<file path="config.mk">
export PLATFORM = asap7
export DESIGN_NAME = adder_result_accumulator
export DESIGN_NICKNAME = d
export VERILOG_FILES = /design/src/rtl/adder_result_accumulator_pkg.sv /design/src/rtl/adder_result_accumulator_sat_adder_acc.sv /design/src/rtl/adder_result_accumulator.sv
export SDC_FILE = /design/constraint.sdc
export NUM_CORES = 1
export LEC_CHECK = 0
export BUFFER_PORTS_ARGS = -buffer_cell BUFx4_ASAP7_75t_R
export CAP_MARGIN = 20
export CORE_MARGIN = 0.5
export CORE_UTILIZATION = 51
export CORNER = WC
export CTS_BUF_LIST = BUFx4_ASAP7_75t_R
export CTS_CLUSTER_DIAMETER = 10
export DETAILED_ROUTE_END_ITERATION = 10
export PLACE_DENSITY = 0.72
export RECOVER_POWER = 50
export SLEW_MARGIN = 20
export SYNTH_ARGS = -nofsm -noshare
export SYNTH_HDL_FRONTEND = slang
export SYNTH_HIERARCHICAL = 1
export SYNTH_MINIMUM_KEEP_SIZE = 0
export SYNTH_SLANG_ARGS = --single-unit
export TNS_END_PERCENT = 10
</file>
<file path="constraint.sdc">
# times in ps, capacitances in fF
create_clock -name i_clk -period 740 [get_ports i_clk]
set_input_delay 148 -clock i_clk [delete_from_list [all_inputs] [get_ports i_clk]]
set_output_delay 148 -clock i_clk [all_outputs]
set_load 0.5 [all_outputs]
</file>
<file path="src/rtl/adder_result_accumulator_pkg.sv">
// Shared types and width defaults for the adder result accumulator.
package adder_result_accumulator_pkg;

    typedef enum logic [1:0] {
        ST_IDLE  = 2'd0,
        ST_ACCUM = 2'd1,
        ST_HOLD  = 2'd2
    } state_e;

    localparam int ADD_RES_WIDTH = 13;
    localparam int ACC_WIDTH_DEF = 20;
    localparam int CNT_WIDTH_DEF = 4;

endpackage

</file>
<file path="src/rtl/adder_result_accumulator_sat_adder_acc.sv">
// Combinational saturating add of an unsigned sample into the running total.
module sat_adder_acc #(
    parameter int IN_WIDTH  = 13,
    parameter int ACC_WIDTH = 20
) (
    input  logic [ACC_WIDTH-1:0] i_acc,
    input  logic [IN_WIDTH-1:0]  i_data,
    output logic [ACC_WIDTH-1:0] o_sum,
    output logic                 o_sat
);

    logic [ACC_WIDTH:0] full_sum;

    always_comb begin
        full_sum = {1'b0, i_acc} + (ACC_WIDTH + 1)'(i_data);
        o_sat    = full_sum[ACC_WIDTH];
        o_sum    = o_sat ? '1 : full_sum[ACC_WIDTH-1:0];
    end

endmodule

</file>
<file path="src/rtl/adder_result_accumulator.sv">
// Sums a programmable number of adder results per frame and presents the
// saturating frame total on a registered valid/ready output.
module adder_result_accumulator
    import adder_result_accumulator_pkg::*;
#(
    parameter int IN_WIDTH  = ADD_RES_WIDTH,
    parameter int ACC_WIDTH = ACC_WIDTH_DEF,
    parameter int CNT_WIDTH = CNT_WIDTH_DEF
) (
    input  logic                 i_clk,
    input  logic                 i_rst,
    input  logic                 i_valid,
    output logic                 o_ready,
    input  logic [IN_WIDTH-1:0]  i_data,
    input  logic [CNT_WIDTH-1:0] i_frame_len,
    input  logic                 i_clear,
    output logic                 o_valid,
    input  logic                 i_ready,
    output logic [ACC_WIDTH-1:0] o_sum,
    output logic [CNT_WIDTH-1:0] o_count,
    output logic                 o_overflow,
    output logic                 o_busy
);

    state_e                state_q, state_d;
    logic [ACC_WIDTH-1:0]  acc_q, acc_d;
    logic [CNT_WIDTH-1:0]  cnt_q, cnt_d;
    logic [CNT_WIDTH-1:0]  len_q, len_d;
    logic                  ovf_q, ovf_d;
    logic                  valid_q, valid_d;
    logic [ACC_WIDTH-1:0]  sum_q, sum_d;
    logic [CNT_WIDTH-1:0]  count_q, count_d;
    logic                  oflow_q, oflow_d;

    logic                  beat;
    logic                  start;
    logic [CNT_WIDTH-1:0]  new_len;
    logic [CNT_WIDTH-1:0]  cnt_inc;
    logic [ACC_WIDTH-1:0]  add_sum;
    logic                  add_sat;

    sat_adder_acc #(
        .IN_WIDTH  (IN_WIDTH),
        .ACC_WIDTH (ACC_WIDTH)
    ) u_sat_add (
        .i_acc  (acc_q),
        .i_data (i_data),
        .o_sum  (add_sum),
        .o_sat  (add_sat)
    );

    // HOLD passes downstream ready straight through so a new frame can start
    // in the same cycle the previous total is taken.
    assign o_ready    = (state_q == ST_HOLD) ? i_ready : 1'b1;
    assign beat       = i_valid && o_ready;
    assign new_len    = (i_frame_len == '0) ? CNT_WIDTH'(1) : i_frame_len;
    assign cnt_inc    = cnt_q + 1'b1;
    assign o_valid    = valid_q;
    assign o_sum      = sum_q;
    assign o_count    = count_q;
    assign o_overflow = oflow_q;
    assign o_busy     = (state_q == ST_ACCUM);

    always_comb begin
        state_d = state_q;
        acc_d   = acc_q;
        cnt_d   = cnt_q;
        len_d   = len_q;
        ovf_d   = ovf_q;
        valid_d = valid_q;
        sum_d   = sum_q;
        count_d = count_q;
        oflow_d = oflow_q;
        start   = 1'b0;

        if (i_clear) begin
            state_d = ST_IDLE;
            valid_d = 1'b0;
            acc_d   = '0;
            cnt_d   = '0;
        end else begin
            unique case (state_q)
                ST_IDLE: start = beat;
                ST_ACCUM: begin
                    if (beat) begin
                        acc_d = add_sum;
                        ovf_d = ovf_q | add_sat;
                        cnt_d = cnt_inc;
                        if (cnt_inc == len_q) begin
                            state_d = ST_HOLD;
                            valid_d = 1'b1;
                            sum_d   = add_sum;
                            count_d = len_q;
                            oflow_d = ovf_q | add_sat;
                        end
                    end
                end
                ST_HOLD: begin
                    if (i_ready) begin
                        valid_d = 1'b0;
                        state_d = ST_IDLE;
                        start   = beat;
                    end
                end
                default: state_d = ST_IDLE;
            endcase
        end

        if (start) begin
            len_d = new_len;
            acc_d = ACC_WIDTH'(i_data);
            cnt_d = CNT_WIDTH'(1);
            ovf_d = 1'b0;
            if (new_len == CNT_WIDTH'(1)) begin
                state_d = ST_HOLD;
                valid_d = 1'b1;
                sum_d   = ACC_WIDTH'(i_data);
                count_d = CNT_WIDTH'(1);
                oflow_d = 1'b0;
            end else begin
                state_d = ST_ACCUM;
            end
        end
    end

    always_ff @(posedge i_clk) begin
        if (i_rst) begin
            state_q <= ST_IDLE;
            acc_q   <= '0;
            cnt_q   <= '0;
            len_q   <= '0;
            ovf_q   <= 1'b0;
            valid_q <= 1'b0;
            sum_q   <= '0;
            count_q <= '0;
            oflow_q <= 1'b0;
        end else begin
            state_q <= state_d;
            acc_q   <= acc_d;
            cnt_q   <= cnt_d;
            len_q   <= len_d;
            ovf_q   <= ovf_d;
            valid_q <= valid_d;
            sum_q   <= sum_d;
            count_q <= count_d;
            oflow_q <= oflow_d;
        end
    end

endmodule

</file>
# After elaboration in Yosys (flattened, before gate mapping)

Index checks and enable logic that the tools add are counted.

Add/sub/neg operators: 2
Equality and inequality tests: 8
Multiplexer cells: 46
Bitwise gates (word level): 2
Reductions and logical operators: 11

Operators by type and width:

| cell                                                | number |
|---|---|
| two-way mux 20 bit                                  | 7 |
| two-way mux 13 bit                                  | 4 |
| two-way mux 4 bit                                   | 7 |
| adder 20 x 13 -> 21 bit                             | 1 |
| two-way mux 1 bit                                   | 19 |
| two-way mux 2 bit                                   | 6 |
| != test 4 x 2 -> 1 bit, second input constant       | 2 |
| case mux 2 bit (3 select lines)                     | 1 |
| nonzero test 3 bit                                  | 2 |
| adder 4 x 1 -> 4 bit, second input constant         | 1 |
| equality test 4 x 1 -> 1 bit, second input constant | 1 |
| equality test 4 bit                                 | 1 |
| zero test 4 bit                                     | 1 |
| != test 4 bit, second input constant                | 1 |
| case mux 1 bit (2 select lines)                     | 2 |
| AND reduction 2 bit                                 | 2 |
| AND reduction 4 bit                                 | 1 |
| != test 3 bit, second input constant                | 1 |
| AND reduction 3 bit                                 | 1 |
| OR reduction 3 bit                                  | 1 |
| equality test 2 x 1 -> 1 bit, second input constant | 1 |
| equality test 2 bit, second input constant          | 1 |
| zero test 2 bit                                     | 1 |
| OR reduction 2 bit                                  | 1 |
| other kinds (3)                                     | 3 |

Bits in registers: 57
Bits of input ports: 22
Output and inout bits: 28

# Logic depth before layout (Yosys ltp)

Gate-level depths: netlist of run 1.

Word-level depth: 8
Mapped depth: 13
Depth with buffers taken out: 13

# By module

Netlist of run 1, hierarchy kept.

By module, submodules not included:

| module                   | instances | cells an instance | area an instance (µm²) | seq. area each (µm²) |
|---|---|---|---|---|
| adder_result_accumulator | 1         | 384               | 45.942                 | 16.621 |
| sat_adder_acc            | 1         | 133               | 14.697                 | 0.000 |

# Least setup slack after synthesis of run 1

Ideal clock, no wire load.

Path type: input port to flip-flop
From: input i_data[0]
To: register sum_q[1], in the netlist o_sum[1]
Arrival time: 641.9 ps
Required time: 731.5 ps
Path slack: 89.6 ps
Cell stages on the path: 12
Buffers on the path: 2
Path through: NAND2x1 > FAx1 > MAJx2 > MAJx2 > AO21x1 > OR2x2 > AO21x2 > BUFx2 > AO21x1 > OR3x1 > OA211x2 > BUFx2

Cells in the longest elaborated chain, start to end: 8

Ends and longest elaborated chain:

| what                        | RTL line                                     | RTL |
|---|---|---|
| start: declaration          | adder_result_accumulator.sv:14               | `input logic [IN_WIDTH-1:0] i_data,` |
| adder 20 x 13 -> 21 bit (*) | adder_result_accumulator_sat_adder_acc.sv:15 | `full_sum = {1'b0, i_acc} + (ACC_WIDTH + 1)'(i_data);` |
| two-way mux 20 bit (*)      | adder_result_accumulator_sat_adder_acc.sv:17 | `o_sum = o_sat ? '1 : full_sum[ACC_WIDTH-1:0];` |
| named net add_sum[1]        | adder_result_accumulator.sv:39               | `logic [ACC_WIDTH-1:0] add_sum;` |
| two-way mux 20 bit (*)      | adder_result_accumulator.sv:89               | `if (cnt_inc == len_q) begin` |
| two-way mux 20 bit (*)      | adder_result_accumulator.sv:85               | `if (beat) begin` |
| two-way mux 20 bit (*)      | adder_result_accumulator.sv:82               | `unique case (state_q)` |
| two-way mux 20 bit (*)      | adder_result_accumulator.sv:76               | `if (i_clear) begin` |
| two-way mux 20 bit          | adder_result_accumulator.sv:114              | `if (new_len == CNT_WIDTH'(1)) begin` |
| two-way mux 20 bit (*)      | adder_result_accumulator.sv:109              | `if (start) begin` |
| end signal: assignment      | adder_result_accumulator.sv:144              | `sum_q <= sum_d;` |
| end: declaration            | adder_result_accumulator.sv:31               | `logic [ACC_WIDTH-1:0] sum_q, sum_d;` |

The timed path passes the listed nets; every way through them passes the cells marked *.
A chain may end at the register's enable or synchronous reset.

# Worst setup path after layout of run 1

From: register acc_q[0]
To: register sum_q[6], in the netlist o_sum[6]

Cells in the longest elaborated chain, start to end: 8

Ends and longest elaborated chain:

| what                        | RTL line                                     | RTL |
|---|---|---|
| start: declaration          | adder_result_accumulator.sv:26               | `logic [ACC_WIDTH-1:0] acc_q, acc_d;` |
| start signal: assignment    | adder_result_accumulator.sv:129              | `acc_q <= '0;` |
| start signal: assignment    | adder_result_accumulator.sv:139              | `acc_q <= acc_d;` |
| adder 20 x 13 -> 21 bit (*) | adder_result_accumulator_sat_adder_acc.sv:15 |  |
| two-way mux 20 bit (*)      | adder_result_accumulator_sat_adder_acc.sv:17 |  |
| named net add_sum[6]        | adder_result_accumulator.sv:39               |  |
| two-way mux 20 bit (*)      | adder_result_accumulator.sv:89               |  |
| two-way mux 20 bit (*)      | adder_result_accumulator.sv:85               |  |
| two-way mux 20 bit (*)      | adder_result_accumulator.sv:82               |  |
| two-way mux 20 bit (*)      | adder_result_accumulator.sv:76               |  |
| two-way mux 20 bit          | adder_result_accumulator.sv:114              |  |
| two-way mux 20 bit (*)      | adder_result_accumulator.sv:109              |  |

Marks and branches as above.

==> results of run 1 <==
-- registers in the layout, summed over array words and instances, names as in the netlist --
register	count
acc_q	20
o_sum	20
cnt_q	4
len_q	4
o_count	4
state_q	2
o_overflow	1
o_valid	1
ovf_q	1
-- power breakdown --
group	switching [W]	internal (W)	total, W
clock	0.0000262	0.0000189	0.0000451
combinational	0.0000214	0.0000246	0.0000467
sequential	0.00000185	0.0000751	0.0000771
-- synthesized netlist by cell type, drive strengths merged (7+ instances only) --
| cell | count | area share, % |
|---|---|---|
| OR2 | 19 | 2.8 |
| AND2 | 32 | 4.7 |
| AO21 | 56 | 8.1 |
| OA211 | 43 | 8.3 |
| NAND2 | 28 | 4.0 |
| AND3 | 25 | 3.6 |
| DFFHQN | 57 | 27 |
| INV | 68 | 4.9 |
| MAJ | 8 | 1.7 |
| BUF | 59 | 8.9 |
| XNOR2 | 7 | 1.9 |
| OR3 | 20 | 2.9 |
| AND4 | 11 | 1.9 |
| OA21 | 23 | 3.9 |
| XOR2 | 24 | 6.4 |
-- per-stage QoR --
step | utilization [%] | cell area [um^2] | power (W) | hold WS (ps)
detailed placement | 53.7 | 63.0 | 0.000126 | 97.4
global route | 54.8 | 64.2 | 0.000174 | 76.8
finish | 54.8 | 64.2 | 0.000169 | 82.0
floorplan | - | 60.6 | 0.000120 | 95.2
CTS | 54.8 | 64.2 | 0.000169 | 80.0
global placement | 53.7 | 63.0 | 0.000126 | 97.5
-- layout make-up --
| type | instances | area (um^2) |
|---|---|---|
| clock buffers | 9 | 0.919 |
| clock inverters | 6 | 0.365 |
| fillers | 641 | 53.0 |
| inverters | 68 | 2.97 |
| multi-input cells | 333 | 35.7 |
| flip-flops and latches | 57 | 16.6 |
| well taps | 80 | 2.33 |
| repair buffers | 54 | 5.37 |
-- path summary, 6_finish.rpt --
path,from,to,slack [ps]
min reg2reg,acc_q[0],acc_q[0],99
min,i_rst,state_q[0],82
max reg2reg,acc_q[0],o_sum[6],111
max,acc_q[0],o_sum[6],111
-- metal layers --
metal | GRT usage (%) | part of all wire [%] | up-vias
M1 | - | - | 1726
M4 | 2.26 | 7.8 | 34
M7 | 0 | 0 | -
M6 | 0 | 0 | 0
M2 | 24.0 | 39 | 2387
M5 | 2.42 | 1.6 | 0
M3 | 22.9 | 51 | 224
-- worst max-delay path: stages (launching register included) --
cell	delay, ps
DFFHQNx1	87
INVx1	28
NAND2x1	31
FAx1	43
MAJx2	53
MAJx2	49
AO21x1	46
OR2x2	46
AO21x2	42
BUFx2	51
AO21x1	47
OR3x1	43
OA211x2	57
-- logic make-up after synthesis --
kind of cell | synth area share, %
AO/OA/AOI/OAI | 27.0
flip-flops | 27.4
XOR/XNOR | 8.25
adder cells (fa/ha/maj) | 2.07
buffers and inverters | 13.8
AND/OR/NAND/NOR | 21.5
-- layout by cell type, fill, tap and decap left out, types with 5 or more instances in the layout --
cell	netlist	final
OAI21x1	5	5
AO21x1	55	55
AND2x2	31	31
AND4x1	10	10
AOI21x1	5	5
OR3x1	20	20
OR2x2	18	18
AND3x1	25	25
MAJx2	8	8
INVx1	68	68
NOR2x1	6	6
DFFHQNx1	57	57
OA211x2	43	43
OA21x2	23	23
NAND2x1	28	28
XNOR2x2	6	6
XOR2x2	23	23
BUFx2	34	5
INVx2	0	5
BUFx4	1	58
==> run metrics, run 1 <==
DP Wirelength=854 um; die area=142 um^2; layout cell share with drive strength beyond 1=43.8%; syn nets=540; Slew Viols, Final=0; htree depth=3; vias in the first global route=4096; Main synth FF type=DFFHQNx1; count of cell types in the netlist=40; post-CTS setup buffers=0; Worst-Skew Late Latency=89 ps; critical path startpoint category=register; setup_tns=0 ps; Max Cap Violations=0; Slew Limit Headroom=31.0%; Static Leak=882 nW; Post-Syn Area=60.6 um^2; drt drc=0; M3 wire length=605 um; M2 WL=468 um; n_diodes=0; FF-to-FF path depth=12; Worst Path Arrival=713 ps; CTS Buffer Depth=2; Die H=11.9 um; die width=11.9 um; CTS tree=built; core box area=117 um^2; row count=40; Final Critical Period=629 ps; Async SR Flop Fraction=0%; status=finished, final reports clean; I/O Pins=50; Global Route Usage Sum=10.7%; PwrDens=2630 nW/um^2; Area Overhead vs Synth=5.94%; Crit. End Element=register; Syn Inst Count=517; fmax=1590 MHz; placed cell count=592; Tightest Pin Transition=221 ps; WHS Path Cells=2; NumNets Final=546; Starting Density=51.7%; Yosys warning count=33; # clock sinks=57; DP Worst Slack=38.9 ps; RSZ-0062 raised after global routing=no; Vias=4371; Seq/Total Area, Yosys=27.4%; number of routed nets with antenna violations=0; Worst-path clk slew=30 ps; cts bufs inserted=9; DR pass1 iterations=3; final worst setup slack=111 ps; Worst VDD drop=1.43 mV; clock root cell=BUFx4; gr ovfl total=0; min-delay worst type=in -> reg; fin crit share=85.1%; final wirelength=1190 um; final hold violations=0; Post-Layout Cell Count=607; Vias/cell=7.20; Crit Path Max Fanout=11; skew final=5.88 ps; CP Class=reg -> reg; Port Buffer Count=49; per-cell routed wire length=1.95 um; Mean Syn Cell Area=0.117 um^2; CTS resizes=0; Yosys reg bits=57; final setup vio count=0; GP Congestion=0.555; M4 WL post-DR=92 um; pin count of the biggest net entering global routing=20; Post-CTS Hold Fix Bufs=0; first-pass GRT wire length=1900 um; initial drt markers=69; Req. time, crit path=823 ps
No activity file was read; power rests on OpenSTA's default activity.
==> inputs of run 2 (changes only) <==
Settings changed: GPL_TIMING_DRIVEN from default to 0.
==> run metrics, run 2 (synthesis results as in run 1) <==
CTS Buffer Depth=2 (unchanged); crit-path cells=INVx1 > NAND2x1 > FAx1 > MAJx2 > MAJx2 > AO21x1 > OR2x2 > AO21x2 > BUFx2 > AO21x1 > OR3x1 > OA211x2 > BUFx6f; RSZ-0062 raised after global routing=no; critical path startpoint category=register; first-pass GRT wire length=1960 um (+3.3%); Fillers=681 (+6.2%); I/O Pins=50 (unchanged); Critical Path Max Stage Delay=87 ps (about the same); most common cell after layout, fill and taps aside=INVx1; Tightest Pin Transition=97.1 ps (-124 ps); critical path depth=13 (+1); Req. time, crit path=826 ps (+3 ps); Post-CTS Hold Fix Bufs=0 (unchanged); reg-to-reg startpoint=acc_q[0]; CP endpoint=o_sum[5]; per-cell routed wire length=1.84 um (-5.8%); Static Leak=1020 nW (+16%); NumNets Final=600 (+9.9%); die width=11.9 um (unchanged); htree depth=3 (unchanged); n_diodes=0 (unchanged); Starting Density=51.7% (unchanged); core box area=117 um^2 (unchanged); Port Buffer Count=49 (unchanged); post-CTS setup buffers=0 (unchanged); Worst VDD drop=1.55 mV (+8.6%); status=finished, final reports clean; crit path buf inv count=3 (+1); Worst path slowest cell=DFFHQNx1; reg-to-reg critical path endpoint=o_sum[5]; skew final=5.86 ps (-0.0110 ps); CP Class=reg -> reg; die area=142 um^2 (unchanged); final hold violations=0 (unchanged); r2r setup slk=75 ps (-35 ps); drt drc=0 (unchanged); Seq. cell area=16.6 um^2 (unchanged); Slew Limit Headroom=69.7% (+39 points); final wirelength=1220 um (+2.8%); Vias/cell=6.80 (-5.6%); GP Congestion=0.573 (+3.1%); Crit Path Max Fanout=10 (-1); clock root cell=BUFx4; layout cell share with drive strength beyond 1=49.1% (+5.3 points); area taken by multi-input logic gates=35.7 um^2 (unchanged); Vias=4499 (+2.9%); CTS resizes=0 (unchanged); fmax=1500 MHz (-5.3%); CP delay by family, top=compound AO/OA/AOI/OAI gates; final setup vio count=0 (unchanged); number of routed nets with antenna violations=0 (unchanged); Worst-path clk slew=30 ps (about the same); Max Cap Violations=0 (unchanged); min-delay worst type=in -> reg; vias in the first global route=4272 (+4.3%); Worst-Skew Late Latency=90 ps (about the same); Die H=11.9 um (unchanged); FF-to-FF path depth=13 (+1); Slew Viols, Final=0 (unchanged); most frequent cells in the layout=INVx1, BUFx4, DFFHQNx1, AO21x1, OA211x2; CTS tree=built; Crit. Startpoint=acc_q[0]; Worst Path Arrival=751 ps (+38 ps); Global Route Usage Sum=11.1% (+0.44 points); placed cell count=646 (+9.1%); DP Wirelength=949 um (+11%); pin count of the biggest net entering global routing=11 (-45%); PwrDens=2540 nW/um^2 (-3.5%); # clock sinks=57 (unchanged); row count=40 (unchanged); gr ovfl total=0 (unchanged); cts bufs inserted=9 (unchanged); Post-Layout Cell Count=662 (+9.1%); initial drt markers=69 (unchanged); setup_tns=0 ps (unchanged); Area Overhead vs Synth=13.9%; Crit. End Element=register; fin crit share=89.8% (+4.7 points); DR pass1 iterations=4 (+1); Final Critical Period=665 ps (+35.1 ps)
run 2: cell count changes in the layout (fill, tap and decap cells not counted), sizes merged:
cell,delta
INV,-1
BUF,+56
run 2: routing by layer:
layer | vias up | GRT usage, % | wire length [um]
M4 | 41 | 3.22 | 88
M2 | 2410 | 24.9 | 487
M5 | 2 | 1.79 | 18
M7 | - | 0 | 0
M1 | 1835 | - | -
M6 | 0 | 0 | 1
M3 | 211 | 23.8 | 622
run 2: report_power, final:
group / total (W) / internal [W] / leakage [nW] / switching (W)
sequential: 0.0000771 / 0.0000751 / 148 / 0.00000185
clock: 0.0000483 / 0.0000223 / 22.0 / 0.0000260
combinational: 0.0000499 / 0.0000268 / 855 / 0.0000222
run 2: worst min path at each step:
stage                  start         end  slack [ps]  cells past startpoint
finish                 i_rst  state_q[0]          80                      2
global route           i_rst  state_q[0]          74                      2
CTS                    i_rst  state_q[0]          77                      2
detailed placement  acc_q[0]    acc_q[0]          97                      2
global placement    acc_q[4]    acc_q[4]          97                      2
floorplan           acc_q[0]    acc_q[0]          95                      2
run 2: stage by stage:
step	utilization, %	setup WS (ps)	hold slack, ps	power (W)	area [um^2]
6_report	58.9	75.4	80.1	0.000175	69.1
5_1_grt	58.9	54.5	73.7	0.000181	69.1
4_1_cts	59.2	76.3	77.5	0.000176	69.4
3_5_place_dp	58.0	0.166	97.5	0.000130	68.0
3_3_place_gp	58.0	3.54	97.3	0.000129	68.0
2_1_floorplan	-	89.6	95.2	0.000120	60.6
run 2: final cells by class:
type                       count  area share, %
buffer                        59           7.34
clock buffer                  11           1.62
clock inverter                 5          0.443
inverter                      68           4.30
multi-input combinational    333           51.6
sequential                    57           24.1
tap                           80           3.38
timing repair buffer          49           7.24
